[src/rtl/snake_pkg.sv]
// Shared types and helpers for the snake direction/length controller.
package snake_pkg;

    typedef enum logic [1:0] {
        DIR_UP    = 2'b00,
        DIR_LEFT  = 2'b01,
        DIR_RIGHT = 2'b10,
        DIR_DOWN  = 2'b11
    } dir_t;

    typedef enum logic [1:0] {
        IDLE = 2'b00,
        RUN  = 2'b01,
        DEAD = 2'b10
    } ctrl_state_t;

    localparam int unsigned SizeW = 6;

    // Directions are encoded so that the opposite is the bitwise inverse.
    function automatic dir_t opposite(input dir_t d);
        return dir_t'(~d);
    endfunction

endpackage

[src/rtl/key_edge.sv]
// One push-button path: 2-flop synchronizer followed by a rising-edge pulse.
module key_edge (
    input  logic clk,
    input  logic reset,
    input  logic key_i,
    output logic press_o
);

    logic sync1_q, sync2_q, prev_q;

    always_ff @(posedge clk) begin
        if (reset) begin
            sync1_q <= 1'b0;
            sync2_q <= 1'b0;
            prev_q  <= 1'b0;
        end else begin
            sync1_q <= key_i;
            sync2_q <= sync1_q;
            prev_q  <= sync2_q;
        end
    end

    assign press_o = sync2_q & ~prev_q;

endmodule

[src/rtl/snake_dir_ctrl.sv]
// Snake control stage: key decoding, direction commit per step, length tracking and step strobe.
module snake_dir_ctrl
    import snake_pkg::*;
#(
    parameter int unsigned STEP_CYCLES = 256,
    parameter int unsigned INIT_SIZE   = 3,
    parameter int unsigned MAX_SIZE    = 63
) (
    input  logic             clk,
    input  logic             reset,
    input  logic             key_up,
    input  logic             key_left,
    input  logic             key_right,
    input  logic             key_down,
    input  logic             apple_eaten,
    input  logic             game_over,
    output logic [1:0]       next_dir,
    output logic [SizeW-1:0] size,
    output logic             step,
    output logic             running
);

    localparam int unsigned CntW = (STEP_CYCLES > 1) ? $clog2(STEP_CYCLES) : 1;
    localparam logic [CntW-1:0]  CntLast  = CntW'(STEP_CYCLES - 1);
    localparam logic [SizeW-1:0] SizeInit = SizeW'(INIT_SIZE);
    localparam logic [SizeW-1:0] SizeMax  = SizeW'(MAX_SIZE);

    logic [3:0] press;

    key_edge u_key_up (
        .clk     (clk),
        .reset   (reset),
        .key_i   (key_up),
        .press_o (press[3])
    );

    key_edge u_key_left (
        .clk     (clk),
        .reset   (reset),
        .key_i   (key_left),
        .press_o (press[2])
    );

    key_edge u_key_right (
        .clk     (clk),
        .reset   (reset),
        .key_i   (key_right),
        .press_o (press[1])
    );

    key_edge u_key_down (
        .clk     (clk),
        .reset   (reset),
        .key_i   (key_down),
        .press_o (press[0])
    );

    ctrl_state_t      state_q, state_d;
    dir_t             next_dir_q, next_dir_d;
    dir_t             pending_q, pending_d;
    logic [CntW-1:0]  cnt_q, cnt_d;
    logic [SizeW-1:0] size_q, size_d;

    logic req_valid;
    dir_t req_dir;
    logic step_cycle;

    // Fixed priority: up > left > right > down.
    always_comb begin
        req_valid = |press;
        req_dir   = DIR_UP;
        if (press[3]) begin
            req_dir = DIR_UP;
        end else if (press[2]) begin
            req_dir = DIR_LEFT;
        end else if (press[1]) begin
            req_dir = DIR_RIGHT;
        end else if (press[0]) begin
            req_dir = DIR_DOWN;
        end
    end

    assign step_cycle = (state_q == RUN) && (cnt_q == CntLast);

    always_ff @(posedge clk) begin
        if (reset) begin
            state_q    <= IDLE;
            next_dir_q <= DIR_UP;
            pending_q  <= DIR_UP;
            cnt_q      <= '0;
            size_q     <= SizeInit;
        end else begin
            state_q    <= state_d;
            next_dir_q <= next_dir_d;
            pending_q  <= pending_d;
            cnt_q      <= cnt_d;
            size_q     <= size_d;
        end
    end

    always_comb begin
        state_d    = state_q;
        next_dir_d = next_dir_q;
        pending_d  = pending_q;
        cnt_d      = cnt_q;
        size_d     = size_q;
        unique case (state_q)
            IDLE: begin
                cnt_d  = '0;
                size_d = SizeInit;
                if (req_valid) begin
                    next_dir_d = req_dir;
                    pending_d  = req_dir;
                    state_d    = RUN;
                end
            end
            RUN: begin
                // game_over freezes everything else on this edge.
                if (game_over) begin
                    state_d = DEAD;
                end else begin
                    cnt_d = step_cycle ? '0 : cnt_q + CntW'(1);
                    // Reversal is judged against the committed direction only.
                    if (req_valid && (req_dir != opposite(next_dir_q))) begin
                        pending_d = req_dir;
                    end
                    if (step_cycle) begin
                        next_dir_d = pending_q;
                    end
                    if (apple_eaten && (size_q != SizeMax)) begin
                        size_d = size_q + SizeW'(1);
                    end
                end
            end
            DEAD: begin
                if (req_valid && !game_over) begin
                    state_d = IDLE;
                    size_d  = SizeInit;
                    cnt_d   = '0;
                end
            end
            default: begin
                state_d = IDLE;
            end
        endcase
    end

    always_comb begin
        step    = step_cycle;
        running = (state_q == RUN);
    end

    assign next_dir = next_dir_q;
    assign size     = size_q;

endmodule

[config.mk]
export PLATFORM = asap7
export DESIGN_NAME = snake_dir_ctrl
export DESIGN_NICKNAME = d
export VERILOG_FILES = /design/src/rtl/snake_pkg.sv /design/src/rtl/key_edge.sv /design/src/rtl/snake_dir_ctrl.sv
export SDC_FILE = /design/constraint.sdc
export NUM_CORES = 1
export LEC_CHECK = 0
export ABC_CLOCK_PERIOD_IN_PS = 230
export BUFFER_PORTS_ARGS = -buffer_cell BUFx2_ASAP7_75t_R
export CAP_MARGIN = 25
export CORE_ASPECT_RATIO = 1.25
export CORE_MARGIN = 1.5
export CORE_UTILIZATION = 45
export CORNER = BC
export DETAILED_ROUTE_END_ITERATION = 8
export PLACE_DENSITY = 0.66
export SLEW_MARGIN = 40
export SYNTH_ARGS = -nofsm -noshare
export SYNTH_HDL_FRONTEND = slang
export SYNTH_SLANG_ARGS = --single-unit
export TNS_END_PERCENT = 20
[constraint.sdc]
# times in ps, capacitances in fF
create_clock -name clk -period 230 [get_ports clk]
set_input_delay 46 -clock clk [delete_from_list [all_inputs] [get_ports clk]]
set_output_delay 46 -clock clk [all_outputs]
set_load 5 [all_outputs]
==> flow_metrics.tcl, run 1 <==
set metrics [dict create \
    outcome "completed" \
    static-leakage-power_uw 0.01567 \
    htreeDepth 2 \
    placed_area_um2 24.41 \
    crit_family "simple AND/OR/NAND/NOR gates" \
    finalInstanceArea_um2 25.73 \
    path_buf_inv 2 \
    drt_iter0_drc 24 \
    arrival_ps 180 \
    n_antenna_cell 0 \
    core_area_um2 46.95 \
    max_stage_delay_ps 48 \
    final_common_cell "DFFHQNx1" \
    rsz0062_at_grt "yes" \
    clock_path_buffers 2 \
    fin_crit_sh_pct 98.20 \
    wl_m2_um 129 \
    avgSynthCellArea_um2 0.1323 \
    ir_drop_uv 4621 \
    die-area_um2 99.95 \
    grt_pass1_vias 1433 \
    min_period_ps 225.9 \
    yosys-top-cells-area "DFFHQNx1 (42%), NOR2x1 (6.4%), OA211x2 (4.8%)" \
    crit_chain "OR4x1 > OR2x2 > OR3x1 > INVx1 > BUFx3" \
    cp_slowest_cell "DFFHQNx1" \
    fin_setup_tns_ps 0 \
    synth_warnings 1 \
    cts_root_buf "BUFx2" \
    finalWirelength_um 339 \
    hold_buffers 0 \
    grt_usage_pct 4.561 \
    insertion_delay_ps 38 \
    rows 28 \
    die_width_um 9.247 \
    vias 1417 \
    synth-seq-cells 32 \
    p_per_area_nw_per_um2 20800 \
    finalSetupViolCount 0 \
    fin_hold_ws_ps 16.52 \
    skew_ps 3.345 \
    die_y_um 10.81 \
    drc_errors 0 \
    portBuffers 17 \
    dr_wl_m3_um 177 \
    ys_types 29 \
    firstDrtPassIters 2 \
    wl_m4_um 22 \
    layout.nets 196 \
    grt_pass1_wl_um 588 \
    wire_per_inst_um 1.384 \
    syn_area_um2 21.96 \
    grt_max_degree 15 \
    synth_nets 174 \
    initial_core_util_pct 46.77 \
    cp.required_ps 184 \
    cap_violations 0 \
    detail-route-antenna-nets 0 \
    synth-async-reset-ratio_pct 0 \
    synth_top_area_share_pct 42.50 \
    yosysSeqAreaShare_pct 42.50 \
    drive_above_1_share_pct 38.10 \
    cts_sinks 32 \
    clkSlewWorstSetupHoldPaths_ps 25 \
    cp_max_fo 4 \
    yosys.area.top_type "DFFHQNx1" \
    timing.slew.headroom_pct 82.82 \
    gp_congestion 0.5037 \
    cts-buffers-inserted 5 \
    final_hold_viol_count 0 \
    hold_path_class "input port to flop" \
    endpoint_kind "output pin" \
    syn-instance-count 166 \
    worstMarginPinSlew_ps 54.99 \
    cts_tree "built" \
    hpwl_um 276.1 \
    via_per_inst 5.784 \
    synth_top_flop_cell "DFFHQNx1" \
    final_cell_mix "DFFHQNx1 (30), BUFx2 (21), INVx1 (19), NOR2x1 (16)" \
    start_kind "flop" \
    final_util_pct 54.81 \
    area_growth_pct 17.20 \
    gr-total-overflow 0 \
    pin_count 18 \
    max_freq_ghz 4.428 \
    crit_type "flop to output pin" \
    slew_violations 0 \
]
-- stage by stage --
stage | worst slack (ps) | std cells | power (µW)
after global placement | 25.90 | 235 | 344.2
after CTS | 2.195 | 245 | 538.1
after detailed placement | 24.89 | 235 | 345.5
after floorplan | 31.84 | 166 | 332.6
final | 4.148 | 245 | 535.3
after global routing | -4.874 | 245 | 549.4
-- cell type report --
cell class / count / area [µm²]
Clock inverter: 1 / 0.07290
Tap cell: 56 / 1.633
Multi-Input combinational cell: 104 / 10.82
Clock buffer: 7 / 1.035
Inverter: 22 / 1.035
Fill cell: 259 / 21.21
Sequential cell: 32 / 9.360
Timing Repair Buffer: 23 / 1.779
-- final timing paths --
path	start	endpoint	slack, ps	cells after the start
setup / recovery	cnt_q[4]	step	4	5
hold / removal	key_up	u_key_up.sync1_q	17	2
setup reg to reg	u_key_left.sync2_q	cnt_q[3]	27	6
hold reg to reg	u_key_up.sync1_q	u_key_up.sync2_q	32	1
-- Yosys cell counts (6+ instances only) --
| library cell | number |
|---|---|
| DFFHQNx1 | 32 |
| AOI21x1 | 6 |
| NAND2x1 | 6 |
| AND3x1 | 6 |
| NOR2x1 | 16 |
| OR2x2 | 8 |
| OR3x1 | 8 |
| OA211x2 | 9 |
| OAI21x1 | 7 |
| AND2x2 | 9 |
| INVx1 | 19 |
| AO21x1 | 8 |
-- repair_timing --
item | in CTS | in global routing
pin swaps | 1 | 3
endpoints found under the setup margin | 1 | 1
gates resized for setup | 3 | 0
setup buffers | 2 | 0
-- sequential cells by signal (all words and copies together), names as in the netlist --
name and cells:
u_key_left.prev_q 1, u_key_left.sync1_q 1, pending_q 2, u_key_left.sync2_q 1, u_key_right.sync2_q 1, u_key_up.sync2_q 1
u_key_down.prev_q 1, next_dir 2, u_key_down.sync2_q 1, u_key_up.sync1_q 1, u_key_right.sync1_q 1, u_key_down.sync1_q 1
u_key_right.prev_q 1, u_key_up.prev_q 1, state_q 2, cnt_q 8, size 6
-- kinds of logic (layout without fill, tap and decap cells) --
kind of cell	after synthesis	in the layout	share of synthesized area, %
compound gates	44	44	24.30
simple gates	58	58	23.51
xor+xnor	2	2	1.461
buf+inv	30	53	8.234
flops	32	32	42.50
-- where the power goes --
group | internal, µW | switching [µW]
sequential | 224 | 10.4
clock | 119 | 79.0
combinational | 43.7 | 60.1
-- metal layers --
| layer | GRT usage [%] | vias to the layer above | share of wire (%) |
|---|---|---|---|
| M3 | 9.952 | 50 | 52 |
| M2 | 8.393 | 755 | 38 |
| M5 | 1.682 | 0 | 2.9 |
| M4 | 2.051 | 14 | 6.5 |
| M1 | - | 598 | - |
| M6 | 0 | 0 | 0 |
| M7 | 0 | - | 0 |
(Power assumes the default switching activity.)
==> run 2, diff against run 1 <==
--- a/config.mk
+++ b/config.mk
@@ -5,6 +5,7 @@
 export SDC_FILE = /design/constraint.sdc
 export NUM_CORES = 1
 export LEC_CHECK = 0
+export ABC_AREA = 1
 export ABC_CLOCK_PERIOD_IN_PS = 230
 export BUFFER_PORTS_ARGS = -buffer_cell BUFx2_ASAP7_75t_R
 export CAP_MARGIN = 25
@@ -13,7 +14,7 @@
 export CORE_UTILIZATION = 45
 export CORNER = BC
 export DETAILED_ROUTE_END_ITERATION = 8
-export PLACE_DENSITY = 0.66
+export PLACE_DENSITY = 0.65
 export SLEW_MARGIN = 40
 export SYNTH_ARGS = -nofsm -noshare
 export SYNTH_HDL_FRONTEND = slang
==> run 2 against run 1 <==
- the run now ends with setup timing unresolved
- critical path depth up 1
- global-route usage up 0.21 points
- via count up 7.6%
- flip-flop and latch count unchanged
- non-clock buffer count up 6
- final cell count up 16%
- clock power down 40%
- combinational power up 28%
- sequential share of layout area down 3.6 points
- power down 8.1%
- die area up 6.9%
- clock-buffer cell count unchanged
- critical path type unchanged
- largest cell class unchanged
==> flow_metrics.tcl, run 2 <==
set metrics [dict create \
    firstDrtPassIters 2 \
    area_growth_pct 18.13 \
    skew_ps 2.728 \
    max_freq_ghz 4.274 \
    die_y_um 11.19 \
    synth_top_flop_cell "DFFHQNx1" \
    min_period_ps 234.0 \
    pin_count 18 \
    place_ws_ps 18.45 \
    via_per_inst 5.370 \
    synth_nets 201 \
    yosys.area.top_type "DFFHQNx1" \
    insertion_delay_ps 36 \
    cts_tree "built" \
    drc_errors 0 \
    ys_top_cells_by_count "DFFHQNx1 (32), INVx1 (25), NOR2x1 (24)" \
    n_antenna_cell 0 \
    final_cell_mix "DFFHQNx1 (32), INVx1 (25), NOR2x1 (24), BUFx2 (21), NAND2x1 (20)" \
    crit_type "flop to output pin" \
    clkSlewWorstSetupHoldPaths_ps 21 \
    detail-route-antenna-nets 0 \
    wl_m2_um 146 \
    final_hold_viol_count 0 \
    finalWirelength_um 372 \
    finalInstanceArea_um2 28.50 \
    grt_usage_pct 4.768 \
    drive_above_1_share_pct 37.17 \
    htreeDepth 2 \
    wire_per_inst_um 1.310 \
    worstMarginPinSlew_ps 74.16 \
    slew_violations 0 \
    fillers 292 \
    ys_types 24 \
    rows 29 \
    endpoint_kind "output pin" \
    gp_congestion 0.5070 \
    gr-total-overflow 0 \
    synth_warnings 1 \
    fin_crit_sh_pct 101.7 \
    clock_path_buffers 2 \
    avgSynthCellArea_um2 0.1250 \
    cp.required_ps 184 \
    grt_pass1_vias 1541 \
    yosysSeqAreaShare_pct 38.67 \
    outcome "finished with violations" \
    synth_most_common_cell "DFFHQNx1" \
    die-area_um2 106.8 \
    synth-seq-cells 32 \
    ir_drop_uv 3125 \
    syn-instance-count 193 \
    portBuffers 17 \
    regArea_um2 9.331 \
    drt_iter0_drc 11 \
    arrival_ps 188 \
    cts_sinks 32 \
    synth_top_area_share_pct 38.67 \
    core_area_um2 51.16 \
    vias 1525 \
    final_util_pct 55.71 \
    dpl.cell_count 269 \
    largest_reg_flops 8 \
    cap_violations 0 \
    synth-async-reset-ratio_pct 0 \
    syn_area_um2 24.13 \
    die_width_um 9.549 \
    static-leakage-power_uw 0.01783 \
    cts_root_buf "BUFx2" \
    stdcell_count 284 \
    start_kind "flop" \
    placed_area_um2 27.08 \
    cp_max_fo 4 \
    final_common_cell "DFFHQNx1" \
    hpwl_um 300.6 \
    grt_max_degree 18 \
    initial_core_util_pct 47.16 \
    multiInputGateArea_um2 12.93 \
    finalSetupViolCount 1 \
    fin_setup_tns_ps -3.988 \
    dr_wl_m3_um 189 \
    violations "setup timing" \
    hold_path_class "input port to flop" \
    grt_pass1_wl_um 653 \
    yosys-top-cells-area "DFFHQNx1 (39%), NOR2x1 (8.7%), AOI21x1 (7.7%)" \
    cts-buffers-inserted 5 \
    worst_slack_ps -3.988 \
    p_per_area_nw_per_um2 17260 \
    wl_m4_um 20 \
    layout.nets 234 \
    timing.slew.headroom_pct 76.82 \
    largest-register "cnt_q" \
    rsz0062_at_grt "yes" \
]
==> run 2: cell count changes in the layout (fill, tap and decap cells not counted), moves of 7 or more <==
cell | previous run | this run
NAND2x1 | 6 | 20
OR3x1 | 8 | 0
NOR2x2 | 0 | 8
OA211x2 | 9 | 0
AOI21x1 | 6 | 16
NOR2x1 | 16 | 24
OR2x2 | 8 | 1
==> run 2: worst paths after layout <==
kind                    startpoint                to  slack [ps]  cells after the start
setup / recovery          cnt_q[0]              step          -4                      6
hold / removal              key_up  u_key_up.sync1_q          19                      2
setup reg to reg  u_key_up.sync2_q          cnt_q[3]          27                      9
hold reg to reg   u_key_up.sync1_q  u_key_up.sync2_q          32                      1
==> run 2: area by class of cell <==
cell class	count	area share, %
Timing Repair Buffer	29	8.082
Sequential cell	32	32.74
Multi-Input combinational cell	124	45.37
Tap cell	58	5.934
Inverter	34	5.780
Clock buffer	7	2.097
==> run 2: logic make-up (layout without fill, tap and decap cells) <==
family	after synthesis	in the layout	synth area share, %
AOI/OAI and AO/OA	42	42	19.34
xor gates and xnor gates	3	3	1.994
buffers and inverters	37	70	8.218
DFF	32	32	38.67
and+or+nand+nor	79	79	31.78
==> run 2: what timing repair did <==
action                     in CTS  in global routing
pin swaps                       3                  2
hold buffers                    0                  0
setup endpoints to repair       1                  1
setup buffers                   4                  4
resized for setup               3                  0
==> run 2: power by group <==
group / switching (µW) / total [µW] / internal (µW) / leakage [µW]
sequential: 14.1 / 240 / 226 / 0.00516
combinational: 80.8 / 133 / 52.4 / 0.0123
clock: 68.2 / 118 / 50.1 / 0.000391
==> run 2: per-stage QoR <==
stage	total power, µW	hold WS [ps]
after floorplan	363.5	32.65
after global placement	380.1	32.89
after detailed placement	382.4	33.08
after CTS	494.8	18.34
after global routing	507.7	16.68
final	491.8	18.91
==> run 2: per-layer routing <==
layer  vias up  global-route usage [%]  part of all wire [%]
M7           -                       0                     0
M2         807                   9.910                    39
M3          40                   9.645                    51
M5           0                   1.817                   4.3
M4          18                   1.786                   5.4
M6           0                       0                     0
M1         660                       -                     -
==> run 2: critical path: stages (launching register included) <==
cell and delay, ps:
DFFHQNx1 42, NOR2x1 14, AND3x4 23, AND3x1 21, AND2x2 17, AND3x1 18
BUFx3 17
==> run 3, diff against run 2 <==
--- a/config.mk
+++ b/config.mk
@@ -10,11 +10,11 @@
 export BUFFER_PORTS_ARGS = -buffer_cell BUFx2_ASAP7_75t_R
 export CAP_MARGIN = 25
 export CORE_ASPECT_RATIO = 1.25
-export CORE_MARGIN = 1.5
 export CORE_UTILIZATION = 45
 export CORNER = BC
+export CTS_BUF_LIST = BUFx8_ASAP7_75t_R BUFx16f_ASAP7_75t_R
 export DETAILED_ROUTE_END_ITERATION = 8
-export PLACE_DENSITY = 0.65
+export PLACE_DENSITY = 0.7
 export SLEW_MARGIN = 40
 export SYNTH_ARGS = -nofsm -noshare
 export SYNTH_HDL_FRONTEND = slang
==> run 3 against run 2 <==
- the run now ends clean
- setup slack better by 5.5 ps
- clock power up 88%
- flip-flop and latch count unchanged
- sequential power about the same
- critical endpoint unchanged
- fmax up 2.4%
==> flow_metrics.tcl, run 3 (same netlist as run 2, synthesis figures left out) <==
set metrics [dict create \
    htreeDepth 2 \
    finalInstanceArea_um2 29.29 \
    min_period_ps 228.5 \
    initial_core_util_pct 45.97 \
    final_util_pct 55.81 \
    slew_violations 0 \
    clkPwrFrac_pct 37.2 \
    grt_pass1_wl_um 593 \
    area_growth_pct 21.39 \
    final_cell_mix "DFFHQNx1 (32), INVx1 (25), NOR2x1 (24), NAND2x1 (20)" \
    start_kind "flop" \
    largest_reg_flops 8 \
    gp_congestion 0.4940 \
    power_frac_comb_pct 22.2 \
    detail-route-antenna-nets 0 \
    largest-register "cnt_q" \
    hpwl_um 259.9 \
    fin_setup_tns_ps 0 \
    clock_path_buffers 2 \
    max_freq_ghz 4.376 \
    p_per_area_nw_per_um2 20400 \
    die_y_um 10.19 \
    r2r_cells 9 \
    timing.slew.headroom_pct 77.01 \
    cts_tree "built" \
    grt_pass1_vias 1466 \
    layout.nets 234 \
    insertion_delay_ps 36 \
    cp.required_ps 184 \
    grt_usage_pct 5.587 \
    endpoint_kind "output pin" \
    final_hold_viol_count 0 \
    cp_max_fo 2 \
    drive_above_1_share_pct 37.44 \
    finalSetupViolCount 0 \
    firstDrtPassIters 2 \
    whs_path_depth 2 \
    vias 1469 \
    die-area_um2 87.08 \
    netSwitchingFraction_pct 29.38 \
    skew_ps 1.474 \
    drt_iter0_drc 35 \
    portBuffers 17 \
    die_width_um 8.549 \
    p_switching_uw 175.5 \
    final_common_cell "DFFHQNx1" \
    finalWirelength_um 338 \
    ir_drop_uv 4805 \
    outcome "completed" \
    grt_max_degree 18 \
    gr-total-overflow 0 \
    cts-buffers-inserted 5 \
    rsz0062_at_grt "yes" \
    p_int_uw 421.8 \
    core_area_um2 52.49 \
    wire_per_inst_um 1.178 \
    crit_type "flop to output pin" \
    drc_errors 0 \
    clkSlewWorstSetupHoldPaths_ps 11 \
    static-leakage-power_uw 0.01859 \
    cts_sinks 32 \
    n_antenna_cell 0 \
    rows 30 \
    fin_crit_sh_pct 99.36 \
    placed_area_um2 27.13 \
    arrival_ps 183 \
    via_per_inst 5.118 \
    worstMarginPinSlew_ps 73.56 \
    cap_violations 0 \
    seqPwrFrac_pct 40.6 \
    pin_count 18 \
    cts_root_buf "BUFx8" \
    hold_path_class "input port to flop" \
]
run 3: critical path, cell delays in order, from the launching register on:
cell      delay (ps)
DFFHQNx1          39
NOR2x1            14
AND3x4            22
AND3x1            20
AND2x2            17
AND3x1            17
BUFx3             17
run 3: path summary, 6_finish.rpt:
| path | from | to | slack (ps) |
|---|---|---|---|
| hold / removal | key_left | u_key_left.sync1_q | 22 |
| setup / recovery | cnt_q[0] | step | 1 |
| hold reg to reg | u_key_right.sync1_q | u_key_right.sync2_q | 32 |
| setup reg to reg | u_key_left.sync2_q | cnt_q[2] | 29 |
run 3: what timing repair did:
item,CTS,global route
pin swaps,2,0
hold buffers,0,0
gates resized for setup,3,0
setup endpoints to repair,1,1
setup buffers,5,3
run 3: final cells by class:
| type | instances | area (µm²) |
|---|---|---|
| well taps | 60 | 1.750 |
| clock buffers | 6 | 1.196 |
| multi-input cells | 124 | 12.93 |
| repair buffers | 29 | 2.304 |
| flip-flops and latches | 32 | 9.331 |
| clock inverters | 2 | 0.1312 |
| fillers | 288 | 23.20 |
| inverters | 34 | 1.648 |
run 3: power by group through the flow:
| stage | registers (µW) | clock network [µW] | logic [µW] |
|---|---|---|---|
| after detailed placement | 249 | 0 | 133 |
| final | 242 | 222 | 133 |
| after global routing | 243 | 231 | 140 |
| after global placement | 249 | 0 | 133 |
| after floorplan | 248 | 0 | 116 |
| after CTS | 243 | 225 | 134 |
run 3: metrics by stage:
step	instances	power [µW]	setup WS (ps)	hold WS (ps)
2_1_floorplan	193	363.5	24.41	32.65
3_3_place_gp	271	381.3	22.23	32.99
3_5_place_dp	271	381.7	21.20	33.04
4_1_cts	284	601.2	1.593	21.41
5_1_grt	287	614.4	-3.869	20.42
6_report	287	597.4	1.479	21.95
run 3: layer usage:
layer	global-route usage, %	routed length [µm]	up-vias
M7	0	0	-
M6	0	0	0
M5	2.170	13	0
M4	2.592	23	17
M3	11.47	171	44
M2	11.05	129	747
M1	-	-	661
